==> src/rtl/mrv32_mem_stage.sv <==
// ---------------------------------------------------------------------------
// mrv32_mem_stage
// Memory-access stage of the RV32I core. It accepts one executed instruction
// at a time and runs the data-memory transaction for loads and stores over a
// req/ack bus. Load data is sign- or zero-extended and store byte enables are
// generated here. Misalignment, illegal encodings and bus timeouts are
// detected. The result is presented to writeback as one valid token, which is
// held until writeback commits it.
//
// Ports
//   clk, rst                 core clock, asynchronous active-high reset
//   mem_valid / mem_ready    EX handshake (ready only while idle)
//   mem_ren_in, mem_wen_in   load / store request
//   funct3_in                RV32I access size / sign
//   addr_in                  effective address (EX ALU result)
//   store_data_in            rs2 value for stores
//   reg_wen_in, is_lui_in, is_auipc_in, take_branch_in,
//   rd_addr_in, imm_in, pc_in, jal_target_in   pass-through to writeback
//   wb_valid / wb_accept     token to writeback / writeback commit pulse
//   *_out                    latched control/data for writeback
//   load_data_out            extended load result (0 for stores and faults)
//   fault_cause              0 none, 1 misaligned, 2 bus timeout, 3 illegal
//   dmem_req/we/addr/be/wdata, dmem_ack/rdata   data-memory bus
// ---------------------------------------------------------------------------
module mrv32_mem_stage #(
  parameter int unsigned TIMEOUT_CYCLES = 255  // 1..1023
) (
  input  logic        clk,
  input  logic        rst,
  input  logic        mem_valid,
  output logic        mem_ready,
  input  logic        mem_ren_in,
  input  logic        mem_wen_in,
  input  logic [2:0]  funct3_in,
  input  logic [31:0] addr_in,
  input  logic [31:0] store_data_in,
  input  logic        reg_wen_in,
  input  logic        is_lui_in,
  input  logic        is_auipc_in,
  input  logic        take_branch_in,
  input  logic [4:0]  rd_addr_in,
  input  logic [31:0] imm_in,
  input  logic [31:0] pc_in,
  input  logic [31:0] jal_target_in,
  output logic        wb_valid,
  output logic        reg_wen_out,
  output logic        mem_ren_out,
  output logic        is_lui_out,
  output logic        is_auipc_out,
  output logic        take_branch_out,
  output logic [4:0]  rd_addr_out,
  output logic [31:0] alu_result_out,
  output logic [31:0] imm_out,
  output logic [31:0] pc_out,
  output logic [31:0] jal_target_out,
  output logic [31:0] load_data_out,
  output logic [1:0]  fault_cause,
  input  logic        wb_accept,
  output logic        dmem_req,
  output logic        dmem_we,
  output logic [31:0] dmem_addr,
  output logic [3:0]  dmem_be,
  output logic [31:0] dmem_wdata,
  input  logic        dmem_ack,
  input  logic [31:0] dmem_rdata
);

  typedef enum logic [1:0] {S_IDLE, S_BUS, S_RESP} state_t;

  localparam logic [1:0] FAULT_NONE    = 2'd0;
  localparam logic [1:0] FAULT_MISALGN = 2'd1;
  localparam logic [1:0] FAULT_TIMEOUT = 2'd2;
  localparam logic [1:0] FAULT_ILLEGAL = 2'd3;

  // Counter value on the last allowed request cycle.
  localparam logic [9:0] CNT_LAST = 10'(TIMEOUT_CYCLES - 1);

  state_t      state, state_next;
  logic [9:0]  wait_cnt;
  logic [2:0]  funct3_q;

  logic        accept;
  logic        is_mem;
  logic [1:0]  cause_in;
  logic [3:0]  be_in;
  logic [31:0] wdata_in;
  logic        bus_ack;
  logic        bus_timeout;
  logic [7:0]  ld_byte;
  logic [15:0] ld_half;
  logic [31:0] ld_fmt;

  assign mem_ready   = (state == S_IDLE);
  assign wb_valid    = (state == S_RESP);
  assign dmem_req    = (state == S_BUS);
  assign accept      = mem_ready && mem_valid;
  assign is_mem      = mem_ren_in || mem_wen_in;
  // An ack on the timeout cycle still counts as a completed transfer.
  assign bus_ack     = dmem_req && dmem_ack;
  assign bus_timeout = dmem_req && !dmem_ack && (wait_cnt == CNT_LAST);

  // Fault classification and store formatting on the incoming instruction.
  // NOTE: every variable written in a combinational block gets a default at
  // the top so that no path leaves it unassigned and infers a latch.
  always_comb begin
    cause_in = FAULT_NONE;
    be_in    = 4'b0000;
    wdata_in = 32'h0;
    if (is_mem) begin
      if ((mem_ren_in && mem_wen_in) ||
          (mem_ren_in && (funct3_in == 3'd3 || funct3_in == 3'd6 || funct3_in == 3'd7)) ||
          (mem_wen_in && funct3_in > 3'd2)) begin
        cause_in = FAULT_ILLEGAL;
      end else if ((funct3_in[1:0] == 2'b01 && addr_in[0]) ||
                   (funct3_in[1:0] == 2'b10 && addr_in[1:0] != 2'b00)) begin
        cause_in = FAULT_MISALGN;
      end
    end
    case (funct3_in[1:0])
      2'b00: begin
        be_in    = 4'b0001 << addr_in[1:0];
        wdata_in = {4{store_data_in[7:0]}};
      end
      2'b01: begin
        be_in    = addr_in[1] ? 4'b1100 : 4'b0011;
        wdata_in = {2{store_data_in[15:0]}};
      end
      default: begin
        be_in    = 4'b1111;
        wdata_in = store_data_in;
      end
    endcase
    if (!mem_wen_in) wdata_in = 32'h0;
  end

  // Lane selection and extension of the returned word, using the latched
  // address offset and funct3.
  always_comb begin
    ld_byte = dmem_rdata[7:0];
    case (alu_result_out[1:0])
      2'd0: ld_byte = dmem_rdata[7:0];
      2'd1: ld_byte = dmem_rdata[15:8];
      2'd2: ld_byte = dmem_rdata[23:16];
      2'd3: ld_byte = dmem_rdata[31:24];
    endcase
    ld_half = alu_result_out[1] ? dmem_rdata[31:16] : dmem_rdata[15:0];
    case (funct3_q)
      3'b000:  ld_fmt = {{24{ld_byte[7]}}, ld_byte};
      3'b100:  ld_fmt = {24'h0, ld_byte};
      3'b001:  ld_fmt = {{16{ld_half[15]}}, ld_half};
      3'b101:  ld_fmt = {16'h0, ld_half};
      default: ld_fmt = dmem_rdata;
    endcase
  end

  // NOTE: sequential state uses non-blocking assignments so every register
  // samples the pre-edge values regardless of statement order.
  always_ff @(posedge clk or posedge rst) begin
    if (rst) state <= S_IDLE;
    else     state <= state_next;
  end

  always_comb begin
    state_next = state;
    case (state)
      S_IDLE: if (mem_valid) state_next = (is_mem && cause_in == FAULT_NONE) ? S_BUS : S_RESP;
      S_BUS:  if (bus_ack || bus_timeout) state_next = S_RESP;
      S_RESP: if (wb_accept) state_next = S_IDLE;
      default: state_next = S_IDLE;
    endcase
  end

  always_ff @(posedge clk or posedge rst) begin
    if (rst) begin
      wait_cnt        <= '0;
      funct3_q        <= '0;
      reg_wen_out     <= 1'b0;
      mem_ren_out     <= 1'b0;
      is_lui_out      <= 1'b0;
      is_auipc_out    <= 1'b0;
      take_branch_out <= 1'b0;
      rd_addr_out     <= '0;
      alu_result_out  <= '0;
      imm_out         <= '0;
      pc_out          <= '0;
      jal_target_out  <= '0;
      load_data_out   <= '0;
      fault_cause     <= FAULT_NONE;
      dmem_we         <= 1'b0;
      dmem_addr       <= '0;
      dmem_be         <= '0;
      dmem_wdata      <= '0;
    end else if (accept) begin
      wait_cnt        <= '0;
      funct3_q        <= funct3_in;
      reg_wen_out     <= reg_wen_in && (cause_in == FAULT_NONE);
      mem_ren_out     <= mem_ren_in;
      is_lui_out      <= is_lui_in;
      is_auipc_out    <= is_auipc_in;
      take_branch_out <= take_branch_in;
      rd_addr_out     <= rd_addr_in;
      alu_result_out  <= addr_in;
      imm_out         <= imm_in;
      pc_out          <= pc_in;
      jal_target_out  <= jal_target_in;
      load_data_out   <= '0;
      fault_cause     <= cause_in;
      dmem_we         <= mem_wen_in;
      dmem_addr       <= {addr_in[31:2], 2'b00};
      dmem_be         <= be_in;
      dmem_wdata      <= wdata_in;
    end else if (bus_ack) begin
      // A bus transfer only starts for a fault-free load or store, so the
      // latched read flag alone distinguishes the two.
      if (mem_ren_out) load_data_out <= ld_fmt;
    end else if (bus_timeout) begin
      fault_cause <= FAULT_TIMEOUT;
      reg_wen_out <= 1'b0;
    end else if (dmem_req) begin
      wait_cnt <= wait_cnt + 10'd1;
    end
  end

endmodule

==> config.mk <==
export PLATFORM = asap7
export DESIGN_NAME = mrv32_mem_stage
export DESIGN_NICKNAME = d
export VERILOG_FILES = /design/src/rtl/mrv32_mem_stage.sv
export SDC_FILE = /design/constraint.sdc
export NUM_CORES = 1
export LEC_CHECK = 0
export BUFFER_PORTS_ARGS = -buffer_cell BUFx2_ASAP7_75t_R
export CAP_MARGIN = 40
export CORE_MARGIN = 3
export CORE_UTILIZATION = 47
export CORNER = WC
export DETAILED_ROUTE_END_ITERATION = 7
export PLACE_DENSITY = 0.78
export SETUP_SLACK_MARGIN = 50.0
export SYNTH_ARGS = -nofsm -noshare
export SYNTH_HDL_FRONTEND = slang
export SYNTH_SLANG_ARGS = --single-unit
==> constraint.sdc <==
# times in ps, capacitances in fF
create_clock -name clk -period 1300 [get_ports clk]
set_input_delay 260 -clock clk [delete_from_list [all_inputs] [get_ports clk]]
set_output_delay 260 -clock clk [all_outputs]
set_load 5 [all_outputs]
==> flow_summary.json, run 1 <==
{
  "hold_violations": 0,
  "yosysTopAreaCell": "DFFASRHQNx1",
  "rows": 68,
  "critical-path-top-delay-family": "buffers and inverters",
  "period_needed_ps": 766,
  "status": "completed",
  "grt_pass1_vias": 11800,
  "grt_use_total_pct": 9.57,
  "dr.pass1.iters": 4,
  "clockBufferDepth": 3,
  "post_drt_via_cell_ratio": 6.57,
  "die-area_sq_um": 605,
  "synth_top_area_share_pct": 52.2,
  "cts_setup_buffers": 0,
  "postCtsResizedCells": 0,
  "critPathBufInv": 2,
  "grt_max_degree": 84,
  "maxClockFrequency_mhz": 1310,
  "drc_errors": 0,
  "multi_input_area_sq_um": 59.1,
  "nFillCells": 1894,
  "required_ps": 1040,
  "core_area_sq_um": 341,
  "end_kind": "output port",
  "drtIter0Drc": 343,
  "rsz0062_at_grt": "no",
  "wire_per_inst_um": 2.61,
  "ant_nets": 0,
  "cts-buffers-inserted": 29,
  "cp-start-kind": "flip-flop",
  "area.sequential_sq_um": 84.9,
  "vias": 12700,
  "fin_util_pct": 61.6,
  "postRouteWirelength_mm": 5.04,
  "max_cap_viol_count": 0,
  "setup_viol_count_final": 0,
  "dpl.hpwl_mm": 4.03,
  "yosys_warnings": 1,
  "hold_class": "reg2reg",
  "avgSynthCellArea_sq_um": 0.140,
  "io_buffer_count": 452,
  "synth.distinct_cells": 31,
  "crit_type": "reg2out",
  "skew_ps": 9.19,
  "yosys-top-cells-count": "INVx1, DFFASRHQNx1, OA21x2",
  "clockRootBuffer": "BUFx4",
  "overflow": 0,
  "syn_inst": 1163,
  "path_clk_slew_ps": 22,
  "slew_headroom_pct": 23.0,
  "die_h_um": 24.6,
  "diodes": 0,
  "start_util_pct": 47.7,
  "die_width_um": 24.6,
  "max_stage_delay_ps": 162,
  "cellPowerDensity_nw_per_um2": 4490,
  "synth_most_common_cell": "INVx1",
  "fin_crit_sh_pct": 58.9,
  "cpMaxStageDelayCell": "DFFASRHQNx1",
  "synthTopCellsByArea": "DFFASRHQNx1, OA21x2, OR2x2",
  "synth-seq-cells": 224,
  "cp_max_fo": 16,
  "grt_pass1_wl_mm": 7.27,
  "gp_congestion": 0.588,
  "final_nets": 1984,
  "area_growth_pct": 29.1,
  "drive_above_1_share_pct": 50.0,
  "cp.arrival_ps": 506,
  "clkLatencyLatePin_ps": 144,
  "leakage_uw": 2.05,
  "fin_tns_setup_ps": 0,
  "finalMaxSlewViolations": 0,
  "tightest_slew_ps": 246,
  "cts.sinks": 224,
  "htree_levels": 1,
  "cts_tree": "built",
  "synth_area_sq_um": 163,
  "async_flop_share_pct": 100,
  "hold_buffers": 0,
  "yosysSeqAreaShare_pct": 52.2,
  "num_io_pins": 455,
  "cp_cell_sequence": "INVx1 > BUFx2",
  "ys.flop_type": "DFFASRHQNx1",
  "vdd.ir_drop.worst_mv": 1.20
}
==> state kept, by name (all words and copies together), names as in the netlist, 2 cells and up <==
| register | count |
|---|---|
| alu_result_out | 32 |
| dmem_wdata | 32 |
| imm_out | 32 |
| jal_target_out | 32 |
| load_data_out | 32 |
| pc_out | 32 |
| wait_cnt | 10 |
| rd_addr_out | 5 |
| dmem_be | 4 |
| funct3_q | 3 |
| fault_cause | 2 |
| state | 2 |
==> power breakdown <==
group	internal [uW]	total, uW	switching, uW	leakage [uW]
Sequential	254	282	27.8	0.544
Clock	84.0	140	56.0	0.137
Combinational	211	520	308	1.36
Total	548	942	392	2.05
==> routing by layer <==
layer	vias to the layer above	routed length, um	global-route usage [%]
M2	6668	1460	17.1
M6	0	0	0
M4	357	855	6.97
M1	4617	-	-
M3	1021	2140	17.4
M7	-	0	0
M5	2	588	6.29
==> placed cells by master (no fill, tap or decap), types with 10 or more instances in the layout <==
cell / instances
BUFx2: 467
INVx1: 240
DFFASRHQNx1: 224
TIEHIx1: 224
OA21x2: 170
OR2x2: 155
AO21x1: 54
AND2x2: 34
OAI22x1: 32
BUFx8: 29
AND3x1: 24
NAND2x1: 20
AOI21x1: 13
OA211x2: 13
OAI21x1: 13
AO32x1: 10
==> area by class of cell <==
cell class	count	share of cell area, %
Clock buffer	50	3.56
Inverter	243	5.11
Multi-Input combinational cell	587	28.1
Sequential cell	224	40.4
Tap cell	136	1.89
Tie cell	226	4.71
Timing Repair Buffer	462	16.2
==> through the flow <==
| step | cell area (sq um) | hold WS [ps] | setup WS (ps) | total power (uW) | std cells |
|---|---|---|---|---|---|
| 5_1_grt | 210 | 85.3 | 506 | 978 | 1928 |
| 2_1_floorplan | 173 | 79.1 | 511 | 691 | 1387 |
| 4_1_cts | 210 | 82.6 | 533 | 950 | 1928 |
| 3_3_place_gp | 203 | 82.0 | 504 | 805 | 1878 |
| 6_report | 210 | 81.9 | 534 | 942 | 1928 |
| 3_5_place_dp | 203 | 82.6 | 499 | 811 | 1878 |
==> path summary, 6_finish.rpt <==
path | start | endpoint | slack (ps) | cells after the start
max | alu_result_out[1] | alu_result_out[1] | 534 | 2
max reg2reg | state[1] | alu_result_out[17] | 621 | 5
min in group asynchronous | rst | alu_result_out[12] | 158 | 2
min | load_data_out[3] | load_data_out[3] | 82 | 1
min reg2reg | load_data_out[3] | load_data_out[3] | 82 | 1
max in group asynchronous | rst | fault_cause[0] | 886 | 3
==> cells by family (layout without fill, tap and decap cells) <==
kind of cell	Yosys count	in the layout	share of synthesized area [%]
buffers and inverters	350	755	11.4
AOI/OAI and AO/OA	326	326	21.9
and+or+nand+nor	255	255	13.9
DFF	224	224	52.2
xor gates and xnor gates	6	6	0.591
other	2	226	0.0538
Power figures use the tool's default switching activity.
==> run 2, diff against run 1 <==
==> constraint.sdc (replaced) <==
# times in ps, capacitances in fF
create_clock -name clk -period 660 [get_ports clk]
set_input_delay 132 -clock clk [delete_from_list [all_inputs] [get_ports clk]]
set_output_delay 132 -clock clk [all_outputs]
set_load 5 [all_outputs]
==> run 2 against run 1 <==
- critical path depth rose by 2
- largest cell class unchanged
- global-route usage barely moved
- clock skew rose by 4.1 ps
- clock-buffer cell count fell by 1
- combinational power rose by 98%
- design area rose by 0.87%
- largest power group unchanged
- sequential cell count did not move
==> flow_summary.json, run 2 (same netlist as run 1, synthesis figures left out) <==
{
  "status": "completed",
  "htree_levels": 1,
  "m2Wirelength_mm": 1.49,
  "postCtsResizedCells": 0,
  "skew_ps": 13.3,
  "area_growth_pct": 30.2,
  "fin_tns_setup_ps": 0,
  "cts_setup_buffers": 0,
  "io_buffer_count": 452,
  "wire_per_inst_um": 2.60,
  "clkLatencyLatePin_ps": 145,
  "drtIter0Drc": 355,
  "dp_cells": 1889,
  "final_nets": 1994,
  "timing.rr.start": "state[0]",
  "slew_headroom_pct": 30.5,
  "end_kind": "output port",
  "gp_congestion": 0.603,
  "route.m3.wl_mm": 2.15,
  "cts.sinks": 224,
  "rr_worst_depth": 6,
  "cts-buffers-inserted": 28,
  "hold_depth": 2,
  "clockBufferDepth": 3,
  "cp_max_fo": 6,
  "grt_pass1_vias": 11800,
  "dpl.hpwl_mm": 4.08,
  "leakage_uw": 2.08,
  "overflow": 0,
  "tightest_slew_ps": 223,
  "max_cap_viol_count": 0,
  "hold_path_startpoint": "pc_in[17]",
  "crit_type": "reg2out",
  "finalMaxSlewViolations": 0,
  "hold_violations": 0,
  "post_drt_via_cell_ratio": 6.54,
  "cts_tree": "built",
  "fin_cells": 1941,
  "final_common_cell": "BUFx2",
  "die_h_um": 24.6,
  "core_area_sq_um": 341,
  "r2r-end": "load_data_out[24]",
  "num_io_pins": 455,
  "cp.arrival_ps": 415,
  "diodes": 0,
  "min_to": "pc_out[17]",
  "start_util_pct": 47.7,
  "drc_errors": 0,
  "grt_pass1_wl_mm": 7.29,
  "die-area_sq_um": 605,
  "cp-start-kind": "flip-flop",
  "drive_above_1_share_pct": 50.4,
  "cellPowerDensity_nw_per_um2": 8870,
  "crit_start": "state[0]",
  "postRouteWirelength_mm": 5.04,
  "fin_crit_sh_pct": 82.8,
  "rows": 68,
  "vdd.ir_drop.worst_mv": 2.17,
  "grt_max_degree": 92,
  "reg2reg_slack_ps": 137,
  "setup_viol_count_final": 0,
  "grt_use_total_pct": 9.59,
  "die_width_um": 24.6,
  "ant_nets": 0,
  "maxClockFrequency_mhz": 1830,
  "hold_class": "in2reg",
  "dr.pass1.iters": 4,
  "period_needed_ps": 547,
  "hold_buffers": 0,
  "path_clk_slew_ps": 24,
  "final_cell_mix": "BUFx2, INVx1, DFFASRHQNx1, TIEHIx1, OA21x2",
  "required_ps": 528,
  "vias": 12700,
  "clockRootBuffer": "BUFx4",
  "rsz0062_at_grt": "no",
  "wl_m4_um": 821
}
==> run 2: cell types whose count changed in the layout (fill, tap and decap cells not counted), sizes merged <==
cell and delta:
BUF +10, INV +3
==> run 2: worst max path at each step <==
stage	to	slack [ps]	depth (start not counted)
after detailed placement	imm_out[0]	150	5
after floorplan	alu_result_out[0]	184	1
after global placement	alu_result_out[23]	153	5
after CTS	dmem_req	104	4
final	dmem_req	113	4
after global routing	dmem_req	81	4
==> run 2: metrics by stage <==
step	area, sq um	setup slack (ps)	power, uW	utilization (%)	hold slack (ps)
2_1_floorplan	173	184	1360	-	79.1
3_3_place_gp	204	153	1590	59.7	81.9
3_5_place_dp	204	150	1600	59.7	82.2
4_1_cts	212	104	1890	62.1	12.0
5_1_grt	212	80.6	1950	62.1	5.00
6_report	212	113	1880	62.1	18.5
==> run 2: area by class of cell <==
class	instances	area, sq um
clock buffer	49	7.96
clock inverter	3	0.219
fill	1857	129
inverter	243	10.8
multi-input combinational	587	59.1
sequential	224	84.9
tap	136	3.97
tie	226	9.89
timing repair buffer	473	35.0
==> run 2: where the power goes <==
| part | total, uW | switching [uW] | internal [uW] |
|---|---|---|---|
| combinational | 1030 | 613 | 418 |
| clock | 294 | 113 | 181 |
| sequential | 551 | 51.4 | 499 |
| total | 1880 | 778 | 1100 |
==> run 2: routing by layer <==
metal / part of all wire [%] / track usage [%] / vias up
M1: - / - / 4640
M2: 30 / 17.7 / 6668
M3: 43 / 17.6 / 1036
M4: 16 / 6.10 / 352
M5: 12 / 6.23 / 0
M6: 0 / 0 / 0
M7: 0 / 0 / -
==> run 2: critical path, stage by stage (launching register included) <==
cell	delay, ps
DFFASRHQNx1	119
INVx1	54
NAND2x1	32
INVx1	19
BUFx2	44
==> run 3, diff against run 2 <==
--- a/config.mk
+++ b/config.mk
@@ -5,6 +5,7 @@
 export SDC_FILE = /design/constraint.sdc
 export NUM_CORES = 1
 export LEC_CHECK = 0
+export ABC_AREA = 1
 export BUFFER_PORTS_ARGS = -buffer_cell BUFx2_ASAP7_75t_R
 export CAP_MARGIN = 40
 export CORE_MARGIN = 3
==> constraint.sdc (replaced) <==
# times in ps, capacitances in fF
create_clock -name clk -period 490 [get_ports clk]
set_input_delay 98 -clock clk [delete_from_list [all_inputs] [get_ports clk]]
set_output_delay 98 -clock clk [all_outputs]
set_load 5 [all_outputs]
==> run 3 against run 2 <==
- critical endpoint is now wb_valid
- largest power group unchanged
- highest routed layer unchanged
- area after synthesis up 2.6%
- global-route usage rose by 0.88 points
- cell count is 22% higher
==> flow_summary.json, run 3 <==
{
  "period_needed_ps": 468,
  "num_io_pins": 455,
  "ant_nets": 0,
  "vias": 15300,
  "cp_max_fo": 2,
  "drive_above_1_share_pct": 42.5,
  "rows": 68,
  "area_growth_pct": 47.4,
  "fin_crit_sh_pct": 95.5,
  "dr.pass1.iters": 4,
  "multi_input_area_sq_um": 62.9,
  "clockRootBuffer": "BUFx4",
  "required_ps": 392,
  "diodes": 0,
  "core_area_sq_um": 345,
  "die_width_um": 24.8,
  "overflow": 0,
  "async_flop_share_pct": 100,
  "dpl.hpwl_mm": 4.24,
  "crit_type": "reg2out",
  "yosys-top-cells-count": "INVx1, DFFASRHQNx1, NOR2x1",
  "final_common_cell": "BUFx2",
  "path_clk_slew_ps": 24,
  "die_h_um": 24.8,
  "yosysTopAreaCell": "DFFASRHQNx1",
  "dp_cells": 1952,
  "ys.flop_type": "DFFASRHQNx1",
  "area.sequential_sq_um": 84.9,
  "yosys_warnings": 1,
  "clkLatencyLatePin_ps": 148,
  "grt_pass1_wl_mm": 8.07,
  "wire_per_inst_um": 2.53,
  "power_switching_uw": 1200,
  "hold_class": "in2reg",
  "cts.sinks": 224,
  "cp.arrival_ps": 370,
  "max_cap_viol_count": 0,
  "p_clk_share_pct": 16.1,
  "synth_most_common_cell": "INVx1",
  "cp-start-kind": "flip-flop",
  "setup_viol_count_final": 0,
  "maxClockFrequency_mhz": 2140,
  "post_drt_via_cell_ratio": 6.49,
  "grt_pass1_vias": 13700,
  "cellPowerDensity_nw_per_um2": 10900,
  "leakage_uw": 2.52,
  "drtIter0Drc": 358,
  "power_frac_comb_pct": 55.2,
  "rsz0062_at_grt": "yes",
  "end_kind": "output port",
  "synth-seq-cells": 224,
  "switching_share_pct": 44.8,
  "final_nets": 2412,
  "cts_tree": "built",
  "final_cell_mix": "BUFx2, INVx1, DFFASRHQNx1, TIEHIx1, NOR2x1",
  "status": "completed",
  "cts-buffers-inserted": 28,
  "skew_ps": 11.9,
  "synth_area_sq_um": 167,
  "fin_tns_setup_ps": 0,
  "tightest_slew_ps": 204,
  "grt_use_total_pct": 10.5,
  "synth_top_area_share_pct": 50.9,
  "hold_violations": 0,
  "fin_cells": 2359,
  "nFillCells": 1487,
  "synthTopCellsByArea": "DFFASRHQNx1, NOR2x1, AO21x1",
  "clockBufferDepth": 3,
  "postRouteWirelength_mm": 5.98,
  "gp_congestion": 0.598,
  "yosysSeqAreaShare_pct": 50.9,
  "p_int_uw": 1480,
  "finalMaxSlewViolations": 0,
  "seqPwrFrac_pct": 28.7,
  "die-area_sq_um": 617,
  "grt_max_degree": 90,
  "synth.distinct_cells": 33,
  "start_util_pct": 48.4,
  "slew_headroom_pct": 36.4,
  "vdd.ir_drop.worst_mv": 3.35,
  "htree_levels": 1,
  "avgSynthCellArea_sq_um": 0.138,
  "drc_errors": 0,
  "syn_inst": 1208,
  "io_buffer_count": 452
}
run 3: changes by cell type after synthesis, moves of 10 or more:
cell | before | now
OAI22x1 | 32 | 19
AOI21x1 | 13 | 33
BUFx2 | 98 | 68
INVx1 | 241 | 251
NOR2x1 | 4 | 169
AO21x1 | 54 | 162
OAI21x1 | 13 | 53
BUFx3 | 8 | 18
OA21x2 | 170 | 8
NAND2x1 | 20 | 69
AO22x1 | 9 | 40
OR2x2 | 155 | 1
OA211x2 | 13 | 0
run 3: per-stage QoR:
| stage | setup slack (ps) | instance area [sq um] | utilization, % | hold slack [ps] | power (uW) |
|---|---|---|---|---|---|
| 6_report | 21.9 | 246 | 71.4 | 5.66 | 2680 |
| 5_1_grt | 7.14 | 246 | 71.4 | 0.396 | 2770 |
| 4_1_cts | 19.1 | 236 | 68.5 | 0.0650 | 2600 |
| 3_5_place_dp | 48.8 | 209 | 60.5 | 82.9 | 2120 |
| 3_3_place_gp | 56.5 | 209 | 60.5 | 83.2 | 2110 |
| 2_1_floorplan | 78.6 | 177 | - | 78.4 | 1800 |
run 3: per-layer routing:
layer,wire length (um),track usage (%),vias up,part of all wire (%)
M1,-,-,5488,-
M2,1610,18.5,8029,27
M3,2850,21.4,1409,48
M4,968,6.41,386,16
M5,545,5.13,0,9.1
M6,0,0,0,0
M7,0,0,-,0
run 3: cells by family (layout without fill, tap and decap cells):
group | count (synthesis) | after routing | share of synthesized area, %
DFF | 224 | 224 | 50.9
buffers and inverters | 352 | 1142 | 11.6
AOI/OAI and AO/OA | 328 | 329 | 21.1
and+or+nand+nor | 297 | 297 | 15.8
xor gates and xnor gates | 5 | 5 | 0.480
other | 2 | 226 | 0.0524
run 3: power by group through the flow:
stage | Clock (uW) | Sequential [uW] | Combinational, uW
floorplan | 0 | 757 | 1050
global placement | 0 | 774 | 1330
detailed placement | 0 | 775 | 1350
CTS | 433 | 766 | 1400
global route | 450 | 778 | 1540
finish | 432 | 769 | 1480
run 3: cell type report:
class,count,area share [%]
tie,226,4.01
inverter,255,4.67
clock inverter,1,0.0296
multi-input combinational,631,25.5
tap,136,1.61
sequential,224,34.5
timing repair buffer,835,26.1
clock buffer,51,3.59
run 3: worst paths after layout:
check,startpoint,end,slack (ps),depth (start not counted)
max in group asynchronous,rst,wait_cnt[6],270,5
min reg2reg,dmem_be[0],dmem_be[0],83,1
min,store_data_in[2],dmem_wdata[2],6,3
max reg2reg,state[0],wait_cnt[1],28,11
max,state[0],wb_valid,22,4
min in group asynchronous,rst,imm_out[25],23,4
run 3: repair_timing:
item | in CTS | in global routing
gates cloned | 0 | 3
hold endpoints to repair | 245 | 87
setup endpoints to repair | 16 | 257
hold buffers | 238 | 73
pin swaps | 2 | 8
setup buffers | 13 | 28
resized for setup | 20 | 63
run 3: critical path, cell delays in order (launching register included):
cell and delay [ps]:
DFFASRHQNx1 96, INVx1 25, BUFx3 31, NOR2x1 20
BUFx3 48
